<file path="src/rtl/pic_pkg.sv">
// Shared constants, opcode patterns and decode helpers for the PIC16-style fetch path.
package pic_pkg;

    localparam int unsigned PIC_ADDR_W  = 11;
    localparam int unsigned PIC_INSTR_W = 14;

    localparam logic [PIC_INSTR_W-1:0] OP_NOP    = 14'h0000;
    localparam logic [PIC_INSTR_W-1:0] OP_RETURN = 14'h0008;
    localparam logic [PIC_INSTR_W-1:0] OP_RETFIE = 14'h0009;

    // Opcode field values matched against the top bits of the instruction word.
    localparam logic [2:0] OP_GOTO_HI  = 3'b101;
    localparam logic [2:0] OP_CALL_HI  = 3'b100;
    localparam logic [3:0] OP_RETLW_HI = 4'b1101;

    typedef enum logic {
        FILL,
        RUN
    } fetch_state_e;

    function automatic logic is_goto(input logic [PIC_INSTR_W-1:0] w);
        return w[13:11] == OP_GOTO_HI;
    endfunction

    function automatic logic is_call(input logic [PIC_INSTR_W-1:0] w);
        return w[13:11] == OP_CALL_HI;
    endfunction

    function automatic logic is_ret(input logic [PIC_INSTR_W-1:0] w);
        return (w == OP_RETURN) || (w == OP_RETFIE) || (w[13:10] == OP_RETLW_HI);
    endfunction

endpackage

</file>
<file path="src/rtl/pic_return_stack.sv">
// Circular hardware return stack: overflow overwrites the oldest entry, underflow
// reuses the wrapped entry; both conditions latch a sticky flag until reset.
module pic_return_stack
    import pic_pkg::*;
#(
    parameter int unsigned DEPTH  = 8,
    parameter int unsigned DATA_W = PIC_ADDR_W
) (
    input  logic              clk,
    input  logic              rst_n,
    input  logic              push_i,
    input  logic              pop_i,
    input  logic [DATA_W-1:0] push_data_i,
    output logic [DATA_W-1:0] pop_data_c_o,
    output logic              ovf_o,
    output logic              unf_o
);

    localparam int unsigned PTR_W = $clog2(DEPTH);
    localparam int unsigned CNT_W = PTR_W + 1;

    logic [DATA_W-1:0] mem_q [DEPTH];
    logic [PTR_W-1:0]  sp_q, sp_d;
    logic [CNT_W-1:0]  cnt_q, cnt_d;
    logic              ovf_q, ovf_d;
    logic              unf_q, unf_d;

    always_comb begin
        sp_d  = sp_q;
        cnt_d = cnt_q;
        ovf_d = ovf_q;
        unf_d = unf_q;
        if (push_i) begin
            sp_d = sp_q + PTR_W'(1);
            if (cnt_q == CNT_W'(DEPTH)) begin
                ovf_d = 1'b1;
            end else begin
                cnt_d = cnt_q + CNT_W'(1);
            end
        end else if (pop_i) begin
            sp_d = sp_q - PTR_W'(1);
            if (cnt_q == '0) begin
                unf_d = 1'b1;
            end else begin
                cnt_d = cnt_q - CNT_W'(1);
            end
        end
    end

    always_ff @(posedge clk or negedge rst_n) begin
        if (!rst_n) begin
            sp_q  <= '0;
            cnt_q <= '0;
            ovf_q <= 1'b0;
            unf_q <= 1'b0;
        end else begin
            sp_q  <= sp_d;
            cnt_q <= cnt_d;
            ovf_q <= ovf_d;
            unf_q <= unf_d;
        end
    end

    // Entry storage carries no reset; contents are meaningless until pushed.
    always_ff @(posedge clk) begin
        if (push_i) begin
            mem_q[sp_q] <= push_data_i;
        end
    end

    assign pop_data_c_o = mem_q[sp_q - PTR_W'(1)];
    assign ovf_o        = ovf_q;
    assign unf_o        = unf_q;

endmodule

</file>
<file path="src/rtl/pic_fetch_unit.sv">
// PIC16-style fetch front end: PC, instruction register and return stack, resolving
// GOTO/CALL/returns and execute-requested skips with one bubble per redirect.
module pic_fetch_unit
    import pic_pkg::*;
#(
    parameter int unsigned       ADDR_W      = PIC_ADDR_W,
    parameter int unsigned       INSTR_W     = PIC_INSTR_W,
    parameter int unsigned       STACK_DEPTH = 8,
    parameter logic [ADDR_W-1:0] RESET_VEC   = '0
) (
    input  logic               clk,
    input  logic               rst_n,
    output logic [ADDR_W-1:0]  Rom_addr_out,
    input  logic [INSTR_W-1:0] Rom_data_in,
    input  logic               stall,
    input  logic               skip,
    output logic [INSTR_W-1:0] ir,
    output logic               ir_valid,
    output logic [ADDR_W-1:0]  ir_pc,
    output logic               stack_ovf,
    output logic               stack_unf
);

    fetch_state_e       state_q, state_d;
    logic [ADDR_W-1:0]  pc_q, pc_d;
    logic [INSTR_W-1:0] ir_q, ir_d;
    logic               ir_valid_q, ir_valid_d;
    logic [ADDR_W-1:0]  ir_pc_q, ir_pc_d;
    logic               push_c, pop_c;
    logic [ADDR_W-1:0]  pop_data_c;

    pic_return_stack #(
        .DEPTH  (STACK_DEPTH),
        .DATA_W (ADDR_W)
    ) u_stack (
        .clk          (clk),
        .rst_n        (rst_n),
        .push_i       (push_c),
        .pop_i        (pop_c),
        .push_data_i  (pc_q),
        .pop_data_c_o (pop_data_c),
        .ovf_o        (stack_ovf),
        .unf_o        (stack_unf)
    );

    // Next-state: redirects decode the held IR and discard the word fetched this cycle.
    always_comb begin
        state_d    = state_q;
        pc_d       = pc_q;
        ir_d       = ir_q;
        ir_valid_d = ir_valid_q;
        ir_pc_d    = ir_pc_q;
        push_c     = 1'b0;
        pop_c      = 1'b0;
        if (!stall) begin
            case (state_q)
                FILL: begin
                    ir_d       = Rom_data_in;
                    ir_valid_d = 1'b1;
                    ir_pc_d    = pc_q;
                    pc_d       = pc_q + ADDR_W'(1);
                    state_d    = RUN;
                end
                RUN: begin
                    if (ir_valid_q && (is_goto(ir_q) || is_call(ir_q))) begin
                        pc_d       = ir_q[ADDR_W-1:0];
                        push_c     = is_call(ir_q);
                        ir_d       = INSTR_W'(OP_NOP);
                        ir_valid_d = 1'b0;
                    end else if (ir_valid_q && is_ret(ir_q)) begin
                        pc_d       = pop_data_c;
                        pop_c      = 1'b1;
                        ir_d       = INSTR_W'(OP_NOP);
                        ir_valid_d = 1'b0;
                    end else begin
                        ir_d       = skip ? INSTR_W'(OP_NOP) : Rom_data_in;
                        ir_valid_d = ~skip;
                        ir_pc_d    = pc_q;
                        pc_d       = pc_q + ADDR_W'(1);
                    end
                end
                default: state_d = FILL;
            endcase
        end
    end

    always_ff @(posedge clk or negedge rst_n) begin
        if (!rst_n) begin
            state_q    <= FILL;
            pc_q       <= RESET_VEC;
            ir_q       <= INSTR_W'(OP_NOP);
            ir_valid_q <= 1'b0;
            ir_pc_q    <= '0;
        end else begin
            state_q    <= state_d;
            pc_q       <= pc_d;
            ir_q       <= ir_d;
            ir_valid_q <= ir_valid_d;
            ir_pc_q    <= ir_pc_d;
        end
    end

    assign Rom_addr_out = pc_q;
    assign ir           = ir_q;
    assign ir_valid     = ir_valid_q;
    assign ir_pc        = ir_pc_q;

endmodule

</file>
<file path="config.mk">
export PLATFORM = asap7
export DESIGN_NAME = pic_fetch_unit
export DESIGN_NICKNAME = d
export VERILOG_FILES = /design/src/rtl/pic_pkg.sv /design/src/rtl/pic_return_stack.sv /design/src/rtl/pic_fetch_unit.sv
export SDC_FILE = /design/constraint.sdc
export NUM_CORES = 1
export LEC_CHECK = 0
export ABC_AREA = 1
export BUFFER_PORTS_ARGS = -buffer_cell BUFx2_ASAP7_75t_R
export CAP_MARGIN = 5
export CORE_ASPECT_RATIO = 0.5
export CORE_UTILIZATION = 50
export CORNER = TC
export CTS_CLUSTER_DIAMETER = 20
export DETAILED_ROUTE_END_ITERATION = 7
export PLACE_DENSITY = 0.78
export SLEW_MARGIN = 20
export SYNTH_ARGS = -nofsm -noshare
export SYNTH_HDL_FRONTEND = slang
export SYNTH_HIERARCHICAL = 1
export SYNTH_MINIMUM_KEEP_SIZE = 0
export SYNTH_SLANG_ARGS = --single-unit
</file>
<file path="constraint.sdc">
# times in ps, capacitances in fF
create_clock -name clk -period 374 [get_ports clk]
set_input_delay 37.4 -clock clk [delete_from_list [all_inputs] [get_ports clk]]
set_output_delay 37.4 -clock clk [all_outputs]
set_load 5 [all_outputs]
</file>
==> results of run 1 <==
-- layout by cell type, fill, tap and decap left out, drive strengths merged --
cell type    n
INV        159
NOR2       127
BUF        118
AO21       103
DFFHQN      88
NAND2       75
OAI21       58
DFFASRHQN   47
TIEHI       47
AOI21       46
AO22        44
AND2        19
AOI211      15
XOR2        14
AND3         7
NAND3        5
OR2          4
OR3          4
OA21         3
OAI22        1
NOR3         1
XNOR2        1
OA22         1
FA           1
-- sequential cells by signal (all words and copies together), names as in the netlist --
name and flops:
ir_pc 11, u_stack/ovf_o 1, u_stack/mem_q 88, u_stack/unf_o 1, u_stack/sp_q 3, u_stack/cnt_q 4
ir_valid 1, Rom_addr_out 11, ir 14, state_q 1
-- how the worst max path moves through the flow --
| stage | from | end | slack [ps] | depth (start not counted) |
|---|---|---|---|---|
| 6_report | ir[12]$_DFFE_PN0N_ | u_stack/mem_q[4][7]$_DFFE_PP_ | 7 | 8 |
| 5_1_grt | ir[12]$_DFFE_PN0N_ | u_stack/mem_q[4][7]$_DFFE_PP_ | 1 | 8 |
| 4_1_cts | ir[12]$_DFFE_PN0N_ | u_stack/mem_q[4][7]$_DFFE_PP_ | 11 | 8 |
| 3_5_place_dp | ir[12]$_DFFE_PN0N_ | u_stack/mem_q[4][5]$_DFFE_PP_ | 13 | 8 |
| 3_3_place_gp | ir[12]$_DFFE_PN0N_ | u_stack/mem_q[4][5]$_DFFE_PP_ | 18 | 8 |
| 2_1_floorplan | ir[12]$_DFFE_PN0N_ | u_stack/mem_q[6][2]$_DFFE_PP_ | 0.8 | 10 |
-- per-stage QoR --
step                      power, mW   util
after floorplan                1.66      -
after detailed placement       1.77  0.525
after global routing           2.28  0.554
after global placement         1.76  0.525
final                          2.20  0.554
after CTS                      2.21  0.554
-- worst max-delay path: stages, from the launching register on --
cell         delay (ps)
DFFASRHQNx1          71
INVx3                18
OR3x1                38
INVx3                10
AND3x1               48
INVx2                36
OR3x2                77
NOR2x1               22
AO21x1               21
-- logic make-up after synthesis --
| logic type | Yosys count | share of synthesized area |
|---|---|---|
| other | 2 | 0.000775 |
| buffers and inverters | 204 | 0.112 |
| xor gates and xnor gates | 15 | 0.0213 |
| DFF | 135 | 0.385 |
| AOI/OAI and AO/OA | 271 | 0.272 |
| and+or+nand+nor | 242 | 0.208 |
| adders and majority gates | 1 | 0.00181 |
-- report_power, final --
group          internal [mW]  leakage, nW  total (mW)  switching (mW)
Clock                  0.268         7.55       0.439           0.171
Combinational          0.421         61.2       0.999           0.578
Sequential             0.647         27.3       0.766           0.118
Total                   1.34         96.1        2.20           0.867
-- final cells by class --
| class | instances | area (sq um) |
|---|---|---|
| clock inverters | 5 | 0.394 |
| tie cells | 47 | 2.06 |
| well taps | 78 | 2.27 |
| flip-flops and latches | 135 | 43.5 |
| inverters | 154 | 7.01 |
| fillers | 1094 | 99.7 |
| multi-input cells | 529 | 56.7 |
| clock buffers | 27 | 4.90 |
| repair buffers | 91 | 6.91 |
-- layer usage --
layer,vias up,share of wire,track usage
M2,4038,0.42,0.218
M6,0,0,0
M3,371,0.48,0.170
M7,-,0,0
M5,0,0.018,0.0190
M1,2925,-,-
M4,48,0.086,0.0241
-- repair_timing --
action                                  CTS  global route
hold buffers                             16             0
hold endpoints to repair                 61             0
endpoints found under the setup margin    0             0
==> results_dict.tcl, run 1 <==
set metrics [dict create \
    status "complete, no violations" \
    drive_gt1_frac 0.241 \
    placementRows 39 \
    synth_top_area_frac 0.227 \
    wire_per_inst_um 1.92 \
    hold_viol 0 \
    ys_seq_elements 135 \
    drtIter0Drc 145 \
    coreArea_sq_um 223 \
    fin_ws_ps 7.13 \
    num_io_pins 57 \
    required_ps 442 \
    clock_sinks 135 \
    syn_area_sq_um 113 \
    powerDensity_mw_per_mm2 17800 \
    synth_area_leaders "DFFHQNx1 23%, DFFASRHQNx1 16%, NOR2x1 9.4%" \
    irDropWorstVdd_v 0.00635 \
    synth.most_common_cell "INVx1" \
    holdPathStages 5 \
    grt_max_degree 48 \
    synthArstFlopShare 0.348 \
    ctsResizeCount 0 \
    grt.total_usage 0.0880 \
    leakage_nw 96.1 \
    gp_congestion 0.561 \
    dpl_cell_area_sq_um 117 \
    slew_viol_final 0 \
    ff2ff_setup_slack_ps 7 \
    max_cap_violations 0 \
    crit_fanout 22 \
    grt_pass1_wl_um 3350 \
    hold_end "ir[11]$_DFFE_PN0N_" \
    rsz0062_at_grt "false" \
    cp_data_arrival_time_ps 435 \
    insertedDiodeCount 0 \
    fin_area_sq_um 124 \
    numPortBuffers 56 \
    cts_tree "done" \
    wl_m4_um 176 \
    grt_pass1_vias 6852 \
    slew_headroom 0.340 \
    place_inst 1018 \
    finalNonFillerCells 1066 \
    tns_ps 0 \
    dp_worst_setup_slack_ps 12.8 \
    synth_commonest_cells "144 x INVx1, 121 x NOR2x1, 88 x DFFHQNx1" \
    min_from "Rom_data_in[11]" \
    yosys.area.top_type "DFFHQNx1" \
    final-setup-viol-count 0 \
    final.min_clock_period_ps 367 \
    endpoint_kind "flip-flop" \
    root_buffer "BUFx4" \
    post-dp-hpwl_um 1450 \
    ys_types 36 \
    area_growth_pct 9.62 \
    synthCells 870 \
    ys_seq_area_frac 0.385 \
    clk_pin_slew_ps 15 \
    design.die.area_sq_um 293 \
    fp.dieW_um 23.2 \
    viasPerCell 6.92 \
    finClkSkew_ps 5.02 \
    final_nets 994 \
    reg2reg_depth 8 \
    htree_levels 4 \
    cts_setup_buffers 0 \
    clock.fmax_mhz 2730 \
    finalHoldWorstSlack_ps 8.66 \
    drc 0 \
    cp-start-kind "flip-flop" \
    tightest_slew_ps 211 \
    period_share 0.981 \
    avgSynthCellArea_sq_um 0.130 \
    synth-warning-count 33 \
    initial_core_util 0.505 \
    synth-main-ff-cell "DFFHQNx1" \
    drt_pre_antenna_iters 3 \
    ant_nets 0 \
    overflow 0 \
    clock_path_buffers 2 \
    clk_latency_ps 84 \
    vias 7382 \
    hold_path.class "in2reg" \
    routed_wl_um 2040 \
    routed-wl-m3_um 972 \
    wl_m2_um 857 \
    path_class "reg2reg" \
    numCtsBuffers 17 \
    rr_startpoint "ir[12]$_DFFE_PN0N_" \
    die_y_um 12.6 \
    crit-reg2reg-capture "u_stack/mem_q[4][7]$_DFFE_PP_" \
]
Note: power is estimated with default switching activity, not from simulation.
==> run 2: changes to the inputs <==
PLACE_DENSITY = 0.76   (was 0.78)
clock period = 470 ps   (was 374 ps; I/O delays follow)
==> run 2 against run 1 <==
  * Flip-flop and latch count unchanged
  * Non-clock buffer count down 9
  * Die area unchanged
  * Via count down 1.6%
  * Register-to-register slack better by 89 ps
==> results_dict.tcl, run 2 (synthesis gave the netlist of run 1 again) <==
set metrics [dict create \
    clock_path_buffers 2 \
    fin_ws_ps 96.2 \
    routed_wl_um 2050 \
    crit-reg2reg-capture "Rom_addr_out[7]$_DFFE_PN0N_" \
    required_ps 531 \
    ff2ff_setup_slack_ps 96 \
    rsz0062_at_grt "false" \
    gp_congestion 0.552 \
    path_class "reg2reg" \
    ant_nets 0 \
    fin_total_pwr_mw 1.72 \
    design.die.area_sq_um 293 \
    num_io_pins 57 \
    final.min_clock_period_ps 374 \
    layout_commonest_cell "INVx1" \
    powerDensity_mw_per_mm2 14100 \
    numPortBuffers 56 \
    clock_sinks 135 \
    seqPwrFrac 0.354 \
    cts_tree "done" \
    clk_pin_slew_ps 16 \
    drt_pre_antenna_iters 3 \
    p_int_mw 1.03 \
    area_growth_pct 8.67 \
    cts_setup_buffers 0 \
    vias 7261 \
    viasPerCell 6.87 \
    initial_core_util 0.505 \
    tns_ps 0 \
    crit_fanout 12 \
    hold_viol 0 \
    post-dp-hpwl_um 1460 \
    die_y_um 12.6 \
    cp_data_arrival_time_ps 435 \
    clk_latency_ps 84 \
    drive_gt1_frac 0.234 \
    grt_pass1_wl_um 3360 \
    tightest_slew_ps 224 \
    rr_startpoint "u_stack/sp_q[0]$_DFFE_PN0P_" \
    leakage_nw 94.5 \
    wire_per_inst_um 1.94 \
    cp-start-kind "flip-flop" \
    clock.fmax_mhz 2680 \
    switching_share 0.404 \
    endpoint_kind "flip-flop" \
    dp_worst_setup_slack_ps 99.7 \
    htree_levels 4 \
    hold_path.class "in2async" \
    period_share 0.795 \
    layout_common_cells "144 x INVx1, 121 x NOR2x1, 88 x DFFHQNx1" \
    grt_max_degree 48 \
    insertedDiodeCount 0 \
    drc 0 \
    root_buffer "BUFx4" \
    pwr-share-comb 0.455 \
    grt.total_usage 0.0888 \
    final-setup-viol-count 0 \
    max_cap_violations 0 \
    grt_pass1_vias 6660 \
    reg2reg_depth 9 \
    largest_register_ffs 88 \
    fp.dieW_um 23.2 \
    drtIter0Drc 137 \
    status "complete, no violations" \
    final_nets 985 \
    irDropWorstVdd_v 0.00512 \
    slew_viol_final 0 \
    placementRows 39 \
    regMostFlops "u_stack/mem_q" \
    overflow 0 \
    slew_headroom 0.301 \
    coreArea_sq_um 223 \
    numCtsBuffers 17 \
    p_sw_mw 0.697 \
    p_clk_frac 0.191 \
    finClkSkew_ps 5.35 \
]
==> run 2: cell types whose count changed in the layout (fill, tap and decap cells not counted), moves of 2 or more <==
cell	delta
INVx5	+2
BUFx2	-4
INVx3	+2
BUFx3	-9
==> run 2: how the worst max path moves through the flow <==
| stage | start | endpoint | depth (start not counted) |
|---|---|---|---|
| 2_1_floorplan | ir[12]$_DFFE_PN0N_ | u_stack/mem_q[6][2]$_DFFE_PP_ | 10 |
| 3_3_place_gp | u_stack/sp_q[0]$_DFFE_PN0P_ | Rom_addr_out[7]$_DFFE_PN0N_ | 9 |
| 3_5_place_dp | u_stack/sp_q[0]$_DFFE_PN0P_ | Rom_addr_out[8]$_DFFE_PN0N_ | 9 |
| 4_1_cts | u_stack/sp_q[0]$_DFFE_PN0P_ | Rom_addr_out[8]$_DFFE_PN0N_ | 9 |
| 5_1_grt | u_stack/sp_q[0]$_DFFE_PN0P_ | Rom_addr_out[8]$_DFFE_PN0N_ | 9 |
| 6_report | u_stack/sp_q[0]$_DFFE_PN0P_ | Rom_addr_out[7]$_DFFE_PN0N_ | 9 |
==> run 2: per-layer routing <==
layer / vias up / wire (um) / GRT usage
M1: 2907 / - / -
M2: 3932 / 869 / 0.226
M3: 372 / 952 / 0.166
M4: 50 / 188 / 0.0226
M5: 0 / 40 / 0.0217
M6: 0 / 0 / 0
M7: - / 0 / 0
==> run 2: cell type report <==
class                           count  area [sq um]
Fill cell                        1130           101
Multi-Input combinational cell    529          56.7
Sequential cell                   135          43.5
Inverter                          154          7.00
Timing Repair Buffer               82          6.20
Clock buffer                       22          4.13
Tap cell                           78          2.27
Tie cell                           47          2.06
Clock inverter                     10         0.816
==> run 2: stage by stage <==
| step | util | hold slack, ps | cell area [sq um] | instances |
|---|---|---|---|---|
| global placement | 0.522 | 56.1 | 117 | 1010 |
| detailed placement | 0.522 | 56.1 | 117 | 1010 |
| global route | 0.549 | 11.8 | 123 | 1057 |
| CTS | 0.548 | 0.343 | 123 | 1055 |
| finish | 0.549 | 12.2 | 123 | 1057 |
| floorplan | - | 25.8 | 115 | 915 |
==> run 2: critical path, stage by stage (launching register included) <==
cell and delay, ps:
DFFASRHQNx1 100, NAND2x2 34, XOR2x2 61, INVx4 44, OAI21x1 24, NAND2x2 17
AO21x1 20, AND2x2 21, AOI21x1 11, OAI21x1 13
==> run 2: what timing repair did <==
item,4_1_cts,5_1_grt
setup endpoints to repair,0,0
hold buffers,13,2
hold endpoints to repair,13,6
resized for setup,0,0
==> run 2: power groups by stage <==
stage                     Clock, mW  Sequential, mW  Combinational [mW]
after global routing          0.344           0.618               0.826
after floorplan                   0           0.598               0.722
after global placement            0           0.619               0.775
after CTS                     0.332           0.611               0.786
final                         0.330           0.611               0.784
after detailed placement          0           0.620               0.780
